File: src/rtl/i2c_target_regbank.sv
// I2C target giving a bus controller register-mapped access to a host-side
// bank of NUM_REGS 8-bit registers. SCL/SDA are synchronised and glitch
// filtered; START/STOP are detected in any state; the register pointer
// auto-increments (with wrap) across burst reads and writes.
//
// Register-side interface: reg_addr always presents the current pointer.
// reg_rdata must reflect reg_addr one clk after it changes; it is only
// sampled on an SCL falling edge, long after the pointer last moved.
// reg_wr is a single-clk strobe with no back-pressure: reg_wdata and
// reg_addr are valid in exactly the clk where reg_wr=1, and the bank must
// accept the write in that clk.
module i2c_target_regbank #(
    parameter logic [6:0] DEV_ADDR = 7'h42,
    parameter int         NUM_REGS = 16,
    parameter int         PTR_W    = 4,
    parameter int         FILT_LEN = 3
) (
    input  logic             clk,
    input  logic             rst,
    input  logic             scl_in,
    input  logic             sda_in,
    output logic             sda_oe,
    output logic [PTR_W-1:0] reg_addr,
    input  logic [7:0]       reg_rdata,
    output logic             reg_wr,
    output logic [7:0]       reg_wdata,
    output logic             busy,
    output logic             start_det,
    output logic             stop_det
);

    // Protocol states. IDLE and WAIT both ignore the bus except START/STOP;
    // WAIT marks "transaction abandoned" (NACKed pointer or read end).
    localparam logic [3:0] IDLE     = 4'd0;
    localparam logic [3:0] ADDR     = 4'd1;
    localparam logic [3:0] ADDR_ACK = 4'd2;
    localparam logic [3:0] PTR      = 4'd3;
    localparam logic [3:0] PTR_ACK  = 4'd4;
    localparam logic [3:0] WR_DATA  = 4'd5;
    localparam logic [3:0] WR_ACK   = 4'd6;
    localparam logic [3:0] RD_DATA  = 4'd7;
    localparam logic [3:0] RD_ACK   = 4'd8;
    localparam logic [3:0] WAIT     = 4'd9;

    // Filter counter counts 0..FILT_LEN-1 disagreeing samples.
    localparam int              FC_W   = (FILT_LEN > 2) ? $clog2(FILT_LEN) : 1;
    localparam logic [FC_W-1:0] FC_MAX = FC_W'(FILT_LEN - 1);

    localparam logic [PTR_W-1:0] PTR_LAST = PTR_W'(NUM_REGS - 1);
    localparam logic [8:0]       REG_LIM  = 9'(NUM_REGS);

    // Input conditioning
    logic            scl_s1, scl_s2, sda_s1, sda_s2;
    logic            scl_f, sda_f, scl_f_d, sda_f_d;
    logic [FC_W-1:0] scl_cnt, sda_cnt;

    // Protocol engine (state and bit_cnt are the observable FSM status)
    logic [3:0]       state;
    logic [2:0]       bit_cnt;
    logic [7:0]       shift;
    logic             rw;
    logic [PTR_W-1:0] ptr;

    logic             scl_rise, scl_fall;
    logic             start_cond, stop_cond;
    logic [7:0]       shift_in;
    logic [PTR_W-1:0] ptr_inc;
    logic             ptr_ok;

    assign reg_addr = ptr;

    // Edge pulses and bus conditions, all on the filtered levels. SCL must
    // have been high for at least one full clk so a coincident SCL/SDA
    // change cannot masquerade as START or STOP.
    assign scl_rise   = scl_f & ~scl_f_d;
    assign scl_fall   = ~scl_f & scl_f_d;
    assign start_cond = scl_f & scl_f_d & sda_f_d & ~sda_f;
    assign stop_cond  = scl_f & scl_f_d & ~sda_f_d & sda_f;

    // Byte value as it will look once the current SDA sample is shifted in.
    assign shift_in = {shift[6:0], sda_f};
    assign ptr_ok   = ({1'b0, shift_in} < REG_LIM);
    assign ptr_inc  = (ptr == PTR_LAST) ? '0 : ptr + 1'b1;

    // Two-flop synchronisers; idle bus level is high.
    always_ff @(posedge clk) begin
        if (rst) begin
            scl_s1 <= 1'b1;
            scl_s2 <= 1'b1;
            sda_s1 <= 1'b1;
            sda_s2 <= 1'b1;
        end else begin
            scl_s1 <= scl_in;
            scl_s2 <= scl_s1;
            sda_s1 <= sda_in;
            sda_s2 <= sda_s1;
        end
    end

    // SCL stability filter: level follows input only after FILT_LEN equal samples.
    always_ff @(posedge clk) begin
        if (rst) begin
            scl_f   <= 1'b1;
            scl_cnt <= '0;
        end else if (scl_s2 == scl_f) begin
            scl_cnt <= '0;
        end else if (scl_cnt == FC_MAX) begin
            scl_f   <= scl_s2;
            scl_cnt <= '0;
        end else begin
            scl_cnt <= scl_cnt + 1'b1;
        end
    end

    // SDA stability filter, same rule as SCL.
    always_ff @(posedge clk) begin
        if (rst) begin
            sda_f   <= 1'b1;
            sda_cnt <= '0;
        end else if (sda_s2 == sda_f) begin
            sda_cnt <= '0;
        end else if (sda_cnt == FC_MAX) begin
            sda_f   <= sda_s2;
            sda_cnt <= '0;
        end else begin
            sda_cnt <= sda_cnt + 1'b1;
        end
    end

    // Previous filtered levels for edge and bus-condition detection.
    always_ff @(posedge clk) begin
        if (rst) begin
            scl_f_d <= 1'b1;
            sda_f_d <= 1'b1;
        end else begin
            scl_f_d <= scl_f;
            sda_f_d <= sda_f;
        end
    end

    // Protocol FSM: STOP/START override everything, otherwise bits are
    // sampled on scl_rise and SDA drive changes only on scl_fall. In the
    // ACK states bit_cnt doubles as a phase flag (0 = before ACK, 1 = during).
    always_ff @(posedge clk) begin
        if (rst) begin
            state     <= IDLE;
            bit_cnt   <= '0;
            shift     <= '0;
            rw        <= 1'b0;
            ptr       <= '0;
            sda_oe    <= 1'b0;
            reg_wr    <= 1'b0;
            reg_wdata <= '0;
            busy      <= 1'b0;
            start_det <= 1'b0;
            stop_det  <= 1'b0;
        end else begin
            start_det <= 1'b0;
            stop_det  <= 1'b0;
            reg_wr    <= 1'b0;
            if (stop_cond) begin
                state    <= IDLE;
                bit_cnt  <= '0;
                sda_oe   <= 1'b0;
                busy     <= 1'b0;
                stop_det <= 1'b1;
            end else if (start_cond) begin
                state     <= ADDR;
                bit_cnt   <= '0;
                sda_oe    <= 1'b0;
                start_det <= 1'b1;
            end else begin
                case (state)
                    ADDR: begin
                        if (scl_rise) begin
                            shift <= shift_in;
                            if (bit_cnt == 3'd7) begin
                                bit_cnt <= '0;
                                if (shift_in[7:1] == DEV_ADDR) begin
                                    state <= ADDR_ACK;
                                    rw    <= shift_in[0];
                                    busy  <= 1'b1;
                                end else begin
                                    state <= IDLE;
                                end
                            end else begin
                                bit_cnt <= bit_cnt + 3'd1;
                            end
                        end
                    end
                    ADDR_ACK: begin
                        if (scl_fall) begin
                            if (bit_cnt == 3'd0) begin
                                sda_oe  <= 1'b1;
                                bit_cnt <= 3'd1;
                            end else begin
                                bit_cnt <= '0;
                                if (rw) begin
                                    // First read bit goes out on this same fall.
                                    state  <= RD_DATA;
                                    sda_oe <= ~reg_rdata[7];
                                    shift  <= {reg_rdata[6:0], 1'b0};
                                end else begin
                                    state  <= PTR;
                                    sda_oe <= 1'b0;
                                end
                            end
                        end
                    end
                    PTR: begin
                        if (scl_rise) begin
                            shift <= shift_in;
                            if (bit_cnt == 3'd7) begin
                                bit_cnt <= '0;
                                if (ptr_ok) begin
                                    ptr   <= shift_in[PTR_W-1:0];
                                    state <= PTR_ACK;
                                end else begin
                                    // Out-of-range pointer: no ACK, abandon transaction.
                                    state <= WAIT;
                                end
                            end else begin
                                bit_cnt <= bit_cnt + 3'd1;
                            end
                        end
                    end
                    PTR_ACK: begin
                        if (scl_fall) begin
                            if (bit_cnt == 3'd0) begin
                                sda_oe  <= 1'b1;
                                bit_cnt <= 3'd1;
                            end else begin
                                sda_oe  <= 1'b0;
                                bit_cnt <= '0;
                                state   <= WR_DATA;
                            end
                        end
                    end
                    WR_DATA: begin
                        if (scl_rise) begin
                            shift <= shift_in;
                            if (bit_cnt == 3'd7) begin
                                bit_cnt   <= '0;
                                reg_wr    <= 1'b1;
                                reg_wdata <= shift_in;
                                state     <= WR_ACK;
                            end else begin
                                bit_cnt <= bit_cnt + 3'd1;
                            end
                        end
                    end
                    WR_ACK: begin
                        if (scl_fall) begin
                            if (bit_cnt == 3'd0) begin
                                sda_oe  <= 1'b1;
                                bit_cnt <= 3'd1;
                            end else begin
                                sda_oe  <= 1'b0;
                                bit_cnt <= '0;
                                ptr     <= ptr_inc;
                                state   <= WR_DATA;
                            end
                        end
                    end
                    RD_DATA: begin
                        if (scl_fall) begin
                            if (bit_cnt == 3'd7) begin
                                sda_oe  <= 1'b0;
                                bit_cnt <= '0;
                                state   <= RD_ACK;
                            end else begin
                                sda_oe  <= ~shift[7];
                                shift   <= {shift[6:0], 1'b0};
                                bit_cnt <= bit_cnt + 3'd1;
                            end
                        end
                    end
                    RD_ACK: begin
                        if (bit_cnt == 3'd0) begin
                            if (scl_rise) begin
                                if (!sda_f) begin
                                    ptr     <= ptr_inc;
                                    bit_cnt <= 3'd1;
                                end else begin
                                    // Controller NACK ends the read; SDA already released.
                                    state <= WAIT;
                                end
                            end
                        end else if (scl_fall) begin
                            // reg_rdata has settled for the incremented pointer by now.
                            state   <= RD_DATA;
                            bit_cnt <= '0;
                            sda_oe  <= ~reg_rdata[7];
                            shift   <= {reg_rdata[6:0], 1'b0};
                        end
                    end
                    default: begin
                        // IDLE / WAIT: only START or STOP move the FSM.
                        sda_oe <= 1'b0;
                    end
                endcase
            end
        end
    end

endmodule

File: config.mk
export PLATFORM = ihp-sg13g2
export DESIGN_NAME = i2c_target_regbank
export DESIGN_NICKNAME = d
export VERILOG_FILES = /design/src/rtl/i2c_target_regbank.sv
export SDC_FILE = /design/constraint.sdc
export NUM_CORES = 1
export LEC_CHECK = 0
export BUFFER_PORTS_ARGS = -buffer_cell sg13g2_buf_2
export CORE_ASPECT_RATIO = 0.7
export CORE_UTILIZATION = 59
export CTS_CLUSTER_DIAMETER = 200
export DETAILED_ROUTE_END_ITERATION = 8
export PLACE_DENSITY = 0.82
export SYNTH_ARGS = -nofsm -noshare
export SYNTH_HDL_FRONTEND = slang
export SYNTH_SLANG_ARGS = --single-unit
File: constraint.sdc
create_clock -name clk -period 1.73 [get_ports clk]
set_input_delay 0 -clock clk [delete_from_list [all_inputs] [get_ports clk]]
set_output_delay 0 -clock clk [all_outputs]
set_load 0.03 [all_outputs]
File: ihp-sg13g2_excerpts/config.mk
# Some lines of ihp-sg13g2/config.mk
# The design's config.mk overrides what is set with ?=.
export DONT_USE_CELLS += \
sg13g2_lgcp_1 \
sg13g2_sighold \
sg13g2_slgcp_1 \
sg13g2_dfrbp_2
export CORE_MARGIN ?= 17.5
export PLACE_DENSITY ?= 0.65
export MIN_ROUTING_LAYER    ?= Metal2
export MAX_ROUTING_LAYER    ?= Metal5
File: ihp-sg13g2_excerpts/tech.lef
# Some lines of ihp-sg13g2/lef/sg13g2_tech.lef
LAYER Metal1
  TYPE ROUTING ;
  DIRECTION HORIZONTAL ;
  PITCH 0.42 ;
  WIDTH 0.16 ;
END Metal1
LAYER Metal2
  TYPE ROUTING ;
  DIRECTION VERTICAL ;
  PITCH 0.48 ;
  WIDTH 0.20 ;
END Metal2
LAYER Metal3
  TYPE ROUTING ;
  DIRECTION HORIZONTAL ;
  PITCH 0.42 ;
  WIDTH 0.20 ;
END Metal3
LAYER Metal4
  TYPE ROUTING ;
  DIRECTION VERTICAL ;
  PITCH 0.48 ;
  WIDTH 0.20 ;
END Metal4
LAYER Metal5
  TYPE ROUTING ;
  DIRECTION HORIZONTAL ;
  PITCH 0.42 ;
  WIDTH 0.20 ;
END Metal5
# Some lines of ihp-sg13g2/lef/sg13g2_stdcell.lef
SITE CoreSite
  CLASS CORE ;
  SIZE 0.48 BY 3.78 ;
END CoreSite
File: ihp-sg13g2_excerpts/setRC.tcl
# Some lines of ihp-sg13g2/setRC.tcl
# kohm/um and pF/um, for estimates until the routed wires are extracted.
set_layer_rc -layer Metal2 -resistance 2.53519E-03 -capacitance 1.69121E-04
set_layer_rc -layer Metal3 -resistance 1.54329E-03 -capacitance 1.82832E-04
set_layer_rc -layer Metal4 -resistance 6.31424E-04 -capacitance 1.66454E-04
set_layer_rc -layer Metal5 -resistance 6.84051E-04 -capacitance 8.57431E-05
set_wire_rc -signal -resistance 2.07259E-03 -capacitance 1.73072E-04
set_wire_rc -clock -resistance 2.48603E-03 -capacitance 1.44812E-04
File: ihp-sg13g2_excerpts/cells.lib
/* Parts of the Liberty data used for synthesis and timing (excerpt, values as in the source).
   Cells: for some kinds of gate, the type with the most instances after synthesis. It also covers
   part of the worst setup path after synthesis. Delay tables are given for some arcs of that path,
   cut to the rows and columns near its slews and loads. Of an arc's conditions, only those that set
   its delay on the path are kept. The other tables are samples, cut to their first index points.
   Other cells, attributes and tables are omitted. */
/* ihp-sg13g2/lib/sg13g2_stdcell_typ_1p20V_25C.lib */
library (sg13g2_stdcell_typ_1p20V_25C) {
  delay_model : table_lookup;
  capacitive_load_unit (1,pf);
  leakage_power_unit : "1pW";
  time_unit : "1ns";
  voltage_unit : "1V";
  nom_temperature : 25;
  nom_voltage : 1.2;
  operating_conditions (sg13g2_stdcell_typ_1p20V_25C) {
    process : 1;
    temperature : 25;
    voltage : 1.2;
  }
  power_lut_template (POWER_7x7ds1) {
    variable_1 : input_transition_time;
    variable_2 : total_output_net_capacitance;
  }
  lu_table_template (TIMING_DELAY_7x7ds1) {
    variable_1 : input_net_transition;
    variable_2 : total_output_net_capacitance;
  }
  power_lut_template (passive_POWER_7x1ds1) {
    variable_1 : input_transition_time;
  }
  cell (sg13g2_a21oi_1) {
    area : 9.072;
    cell_leakage_power : 114.477;
    pin (Y) {
      direction : "output";
      function : "!((A1*A2)+B1)";
      max_capacitance : 0.3;
      internal_power () {
        related_pin : "B1";
        rise_power (POWER_7x7ds1) {
          index_1 ("0.0186, 0.0966");
          index_2 ("0.001, 0.0234, 0.039");
          values ( \
            "0.00220478, 0.00264468, 0.0026041", \
            "0.00214634, 0.00240001, 0.00244723" \
          );
        }
      }
    }
    pin (A1) {
      direction : "input";
      capacitance : 0.00301392;
    }
    pin (A2) {
      direction : "input";
      capacitance : 0.00304949;
    }
    pin (B1) {
      direction : "input";
      capacitance : 0.00287829;
    }
  }
  cell (sg13g2_a221oi_1) {
    area : 14.5152;
    pin (Y) {
      direction : "output";
      function : "!((A1*A2)+(B1*B2)+C1)";
      max_capacitance : 0.3;
      timing () {
        related_pin : "A2";
        timing_sense : negative_unate;
        timing_type : combinational;
        when : "(A1 * B1 * !B2 * !C1)";
        cell_rise (TIMING_DELAY_7x7ds1) {
          index_1 ("0.0186, 0.0966");
          index_2 ("0.001, 0.0234, 0.039");
          values ( \
            "0.118621, 0.318279, 0.455509", \
            "0.148888, 0.349803, 0.48724" \
          );
        }
      }
    }
    pin (A1) {
      direction : "input";
      capacitance : 0.00296655;
    }
    pin (A2) {
      direction : "input";
      capacitance : 0.00300247;
    }
    pin (B1) {
      direction : "input";
      capacitance : 0.00292453;
    }
    pin (B2) {
      direction : "input";
      capacitance : 0.00302059;
    }
    pin (C1) {
      direction : "input";
      capacitance : 0.0028559;
    }
  }
  cell (sg13g2_buf_16) {
    area : 45.36;
    pin (X) {
      direction : "output";
      function : "A";
      max_capacitance : 4.8;
      timing () {
        related_pin : "A";
        timing_sense : positive_unate;
        timing_type : combinational;
        cell_fall (TIMING_DELAY_7x7ds1) {
          index_1 ("0.0966, 0.174, 0.3294");
          index_2 ("0.001, 0.3744");
          values ( \
            "0.100157, 0.167888", \
            "0.124746, 0.194519", \
            "0.160312, 0.234926" \
          );
        }
      }
    }
    pin (A) {
      direction : "input";
      capacitance : 0.0170499;
    }
  }
  cell (sg13g2_dfrbpq_1) {
    area : 48.9888;
    cell_leakage_power : 510.516;
    pin (Q) {
      direction : "output";
      function : "IQ";
      max_capacitance : 0.3;
      timing () {
        related_pin : "CLK";
        timing_sense : non_unate;
        timing_type : rising_edge;
        cell_fall (TIMING_DELAY_7x7ds1) {
          index_1 ("0.0186, 0.0966, 0.174");
          index_2 ("0.001, 0.0234, 0.039");
          values ( \
            "0.154285, 0.209118, 0.243731", \
            "0.191894, 0.246853, 0.281603", \
            "0.217177, 0.272107, 0.306819" \
          );
        }
      }
    }
    pin (CLK) {
      direction : "input";
      capacitance : 0.00276968;
      internal_power () {
        rise_power (passive_POWER_7x1ds1) {
          index_1 ("0.0186, 0.0966, 0.174");
          values ( \
            "0.0110468, 0.0106605, 0.0106869" \
          );
        }
      }
    }
    pin (D) {
      direction : "input";
      capacitance : 0.00141962;
    }
    pin (RESET_B) {
      direction : "input";
      capacitance : 0.00508666;
    }
    ff (IQ,IQN) {
      clear : "RESET_B'";
      clocked_on : "CLK";
      next_state : "D";
    }
  }
  cell (sg13g2_mux2_1) {
    area : 18.144;
    pin (X) {
      direction : "output";
      function : "(!S*A0)+(S*A1)";
      max_capacitance : 0.3;
      timing () {
        related_pin : "S";
        timing_sense : negative_unate;
        timing_type : combinational;
        when : "(A0 * !A1)";
        cell_fall (TIMING_DELAY_7x7ds1) {
          index_1 ("0.174, 0.3294");
          index_2 ("0.001, 0.0234");
          values ( \
            "0.193266, 0.259153", \
            "0.223782, 0.289763" \
          );
        }
      }
    }
    pin (A0) {
      direction : "input";
      capacitance : 0.00278055;
    }
    pin (A1) {
      direction : "input";
      capacitance : 0.00288461;
    }
    pin (S) {
      direction : "input";
      capacitance : 0.00505031;
    }
  }
  cell (sg13g2_nand2_1) {
    area : 7.2576;
    cell_leakage_power : 81.2456;
    pin (Y) {
      direction : "output";
      function : "!(A*B)";
      max_capacitance : 0.3;
    }
    pin (A) {
      direction : "input";
      capacitance : 0.00288593;
    }
    pin (B) {
      direction : "input";
      capacitance : 0.00297812;
    }
  }
  cell (sg13g2_nor2_1) {
    area : 7.2576;
    cell_leakage_power : 82.9235;
    pin (Y) {
      direction : "output";
      function : "!(A+B)";
      max_capacitance : 0.3;
    }
    pin (A) {
      direction : "input";
      capacitance : 0.00304068;
    }
    pin (B) {
      direction : "input";
      capacitance : 0.00291906;
    }
  }
  cell (sg13g2_o21ai_1) {
    area : 9.072;
    pin (Y) {
      direction : "output";
      function : "!((A1+A2)*B1)";
      max_capacitance : 0.3;
      timing () {
        related_pin : "A2";
        timing_sense : negative_unate;
        timing_type : combinational;
        cell_fall (TIMING_DELAY_7x7ds1) {
          index_1 ("0.0186, 0.0966, 0.174");
          index_2 ("0.001, 0.0234, 0.039");
          values ( \
            "0.0393224, 0.133673, 0.19786", \
            "0.0625656, 0.168741, 0.233757", \
            "0.0752713, 0.197652, 0.26575" \
          );
        }
      }
    }
    pin (A1) {
      direction : "input";
      capacitance : 0.00337155;
    }
    pin (A2) {
      direction : "input";
      capacitance : 0.0033406;
    }
    pin (B1) {
      direction : "input";
      capacitance : 0.00320963;
    }
  }
  cell (sg13g2_or2_1) {
    area : 9.072;
    pin (X) {
      direction : "output";
      function : "(A+B)";
      max_capacitance : 0.3;
      timing () {
        related_pin : "B";
        timing_sense : positive_unate;
        timing_type : combinational;
        cell_fall (TIMING_DELAY_7x7ds1) {
          index_1 ("0.0186, 0.0966, 0.174");
          index_2 ("0.001, 0.0234, 0.039");
          values ( \
            "0.0860163, 0.150795, 0.186651", \
            "0.117977, 0.183621, 0.219802", \
            "0.140645, 0.207804, 0.244218" \
          );
        }
      }
    }
    pin (A) {
      direction : "input";
      capacitance : 0.00246875;
    }
    pin (B) {
      direction : "input";
      capacitance : 0.00229712;
    }
  }
}
# The excerpt's cells in the synthesized netlist
# cell count total_area_um2
set synth_cells_by_type {}
lappend synth_cells_by_type {dfrbpq_1 45 2204.5}
lappend synth_cells_by_type {nand2_1 36 261.3}
lappend synth_cells_by_type {a21oi_1 32 290.3}
lappend synth_cells_by_type {nor2_1 21 152.4}
lappend synth_cells_by_type {o21ai_1 15 136.1}
lappend synth_cells_by_type {mux2_1 12 217.7}
lappend synth_cells_by_type {or2_1 12 108.9}
lappend synth_cells_by_type {a221oi_1 6 87.1}
lappend synth_cells_by_type {buf_16 1 45.4}
lappend synth_cells_by_type {{other types (27)} 115 1175.7}
lappend synth_cells_by_type {total 295 4679.3}

# Worst setup path after synthesis, arc by arc
# Ideal clock, no wire load.
dict set report synth_path_start {
  path_kind {reg2reg}
  launch_clk_at_ns 0.0000
}
# cell arc edges input_transition_ns output_load_pF cell_delay_ns out_arrival_ns
set synth_path_arcs {}
lappend synth_path_arcs {dfrbpq_1 CLK->Q rise->fall 0.0000 0.0299 0.2146 0.2146}
lappend synth_path_arcs {buf_16 A->X fall->fall 0.0981 0.0287 0.1057 0.3203}
lappend synth_path_arcs {or2_1 B->X fall->fall 0.0241 0.0089 0.1112 0.4314}
lappend synth_path_arcs {a21oi_2 A1->Y fall->rise 0.0455 0.0035 0.0588 0.4902}
lappend synth_path_arcs {o21ai_1 A2->Y rise->fall 0.0438 0.0030 0.0554 0.5456}
lappend synth_path_arcs {a221oi_1 A2->Y fall->rise 0.0442 0.0211 0.3077 0.8534}
lappend synth_path_arcs {mux2_1 S->X rise->fall 0.3276 0.0060 0.2381 1.0915}
lappend synth_path_arcs {a21oi_2 A2->Y fall->rise 0.0444 0.0014 0.0613 1.1528}
dict set report synth_capture {
  t_arrival_ns 1.1528
  required_time_ns 1.6086
  path_slack_ns 0.4558
}

==> reports/summary.txt <==
Outcome: complete, no violations
Yosys top cell by area: dfrbpq_1
Setup WS pre-CTS: 0.195 ns
Register-to-Register Path Depth: 7
Hold crit path type: input pin to register
Slew at the pin closest to its max-slew limit: 0.457 ns
Hold EP: shift[1]$_SDFFE_PP0P_
Reg-to-reg critical path endpoint: state[0]$_SDFFE_PP0P_
Clock tree buffer depth: 2
Largest cells by area after synthesis: dfrbpq_1 (47%), a21oi_1 (6.2%), nand2_1 (5.6%)
Mapped Avg Cell Area: 15.9 um^2
Row cnt: 19
Critical Path End Type: register
Core area: 0.00762 mm^2
Root Buffer: buf_4
PnR worst setup slack: 0.132 ns
DR iter-0 viols: 210
CTS H-Tree Depth: 3
Setup_tns: 0 ns
Post-Syn Area: 0.00468 mm^2
Residual DRC: 0
All-Layer GR Usage: 0.0783
CP Launch Type: register
HP Start: reg_rdata[0]
Via density: 5.90
Crit path required time: 1.84 ns
CTS tree: done
Proportion of layout cells with a drive suffix above 1: 0.124
Final setup violation count: 0
IO buf count: 28
Clock Skew: 0.00686 ns
Post-synthesis sequential area ratio: 0.471
Num CTS Buffers: 9
RSZ-0062 raised after global routing: no
Yosys reg bits: 45
FMAX: 626 MHz
WHS Path Cells: 4
Filler cells: 381
Synth Instances: 295
Fin nets: 397
Chip Height: 110 um
Fin crit period: 1.60 ns
Post-synth cell types: 36
Routed vias: 2276
Layout area overhead: 15.4%
Slew Limit Fails: 0
Worst vdd ir: 4.34 mV
HPWL Detailed: 6430 um
First-pass GRT wire length: 13900 um
Routed wire length: 8240 um
Die ar.: 0.0155 mm^2
GRT overflow: 0
P per Cell Area: 367 mW/mm^2
Worst-Skew Late Latency: 0.23 ns
Setup CP Type: register to register
Fin crit share: 0.923
Clock slew at reported path FFs: 0.05 ns
Vias in the first global route: 2354
Clock sinks: 45
Most frequent cells in the layout: dfrbpq_1 (45), tiehi (45), nand2_1 (36), a21oi_1 (32), buf_2 (29)
Yosys top cell area share: 0.471
Initial antenna violation count: 0
Antenna diodes: 0
Max_cap viols: 0
I/O pin cnt: 29
Yosys Warn Count: 1
Tap cell count: 0
FF-to-FF Start: state[1]$_SDFFE_PP0P_
Reg2Reg Setup Slack: 0.13 ns
Critical path peak fanout: 8
Initial core utilization: 0.614
Data arrival, critical path: 1.70 ns
# resized after CTS: 0
First-pass DRT Iterations: 4
DIE WIDTH: 141 um
Largest net degree at the start of global routing: 9
Leak: 0.159 uW
WL/cell: 21.4 um
Final Hold Vio Count: 0
Placer Congestion: 0.468
Max-fanout violation count: 0
DRT antenna net count: 0
Max_slew headroom: 0.818
## state kept, by name, indices dropped and copies added (netlist names)
| name | cells |
|---|---|
| sda_f | 1 |
| start_det | 1 |
| shift | 8 |
| state | 4 |
| scl_f_d | 1 |
| rw | 1 |
| scl_s2 | 1 |
| reg_addr | 4 |
| bit_cnt | 3 |
| sda_oe | 1 |
| reg_wr | 1 |
| busy | 1 |
| sda_cnt | 2 |
| reg_wdata | 8 |
| scl_f | 1 |
| sda_s2 | 1 |
| stop_det | 1 |
| sda_f_d | 1 |
| scl_cnt | 2 |
| scl_s1 | 1 |
| sda_s1 | 1 |
## worst max-delay path, cell delays in order (launching register included)
cell and delay (ns):
dfrbpq_1 0.23, buf_1 0.16, and2_1 0.16, nor2_1 0.11, a221oi_1 0.14, a221oi_1 0.34
mux2_1 0.27, a21oi_2 0.07
## how the worst max path moves through the flow
stage | startpoint | endpoint | cells past startpoint
3_5_place_dp | state[1]$_SDFFE_PP0P_ | state[0]$_SDFFE_PP0P_ | 7
4_1_cts | state[1]$_SDFFE_PP0P_ | state[0]$_SDFFE_PP0P_ | 7
5_1_grt | state[1]$_SDFFE_PP0P_ | state[0]$_SDFFE_PP0P_ | 7
6_report | state[1]$_SDFFE_PP0P_ | state[0]$_SDFFE_PP0P_ | 7
3_3_place_gp | state[2]$_SDFFE_PP0P_ | state[0]$_SDFFE_PP0P_ | 7
2_1_floorplan | state[1]$_SDFFE_PP0P_ | state[0]$_SDFFE_PP0P_ | 7
## stage by stage
step	std cells	power, uW	hold slack (ns)	utilization	area, um^2
3_3_place_gp	370	1560	0.165	0.681	5190
2_1_floorplan	339	1530	0.105	-	5000
4_1_cts	386	1990	0.0351	0.709	5400
3_5_place_dp	370	1560	0.167	0.681	5190
5_1_grt	386	2050	0.0370	0.709	5400
6_report	386	1980	0.0500	0.709	5400
## cell type report
cell class                 instances  area (um^2)  share of cell area
sequential                        45         2200               0.408
tie                               45          327              0.0605
multi-input combinational        219         2180               0.405
inverter                          14         76.2              0.0141
timing repair buffer              51          459              0.0850
clock inverter                     3         16.3             0.00303
clock buffer                       9          131              0.0242
## synth_stat cells (all sizes together)
cell type and count:
a21o 3, a21oi 35, a221oi 6, a22oi 2
and2 7, and3 4, buf 16, dfrbpq 45
inv 14, mux2 13, nand2 36, nand2b 14
nand3 8, nand3b 1, nand4 5, nor2 22
nor2b 3, nor3 16, nor4 10, o21ai 15
or2 12, or3 2, or4 1, tiehi 1
xnor2 3, xor2 1
## repair_timing
item / 4_1_cts / 5_1_grt
hold endpoints to repair: 3 / 0
hold buffers: 4 / 0
setup buffers: 0 / 0
setup endpoints to repair: 0 / 0
## cells by family after synthesis
| group | after synthesis | synth area share |
|---|---|---|
| and+or+nand+nor | 141 | 0.272 |
| muxes | 13 | 0.0508 |
| buffers and inverters | 30 | 0.0605 |
| xor gates and xnor gates | 4 | 0.0124 |
| other | 1 | 0.00155 |
| AOI/OAI and AO/OA | 61 | 0.132 |
| DFF | 45 | 0.471 |
## where the power goes
group | total (uW) | internal (uW) | switching (uW)
logic | 129 | 58.3 | 70.2
registers | 1430 | 1410 | 16.4
clock network | 425 | 196 | 228
## metal layers
| metal | track usage | wire (um) | vias to the layer above | part of all wire |
|---|---|---|---|---|
| Metal1 | - | - | 1193 | - |
| Metal3 | 0.131 | 3800 | 62 | 0.46 |
| Metal5 | 0 | 0 | - | 0 |
| Metal4 | 0 | 265 | 0 | 0.032 |
| Metal2 | 0.188 | 4180 | 1021 | 0.51 |
No activity file was read; power rests on OpenSTA's default activity.
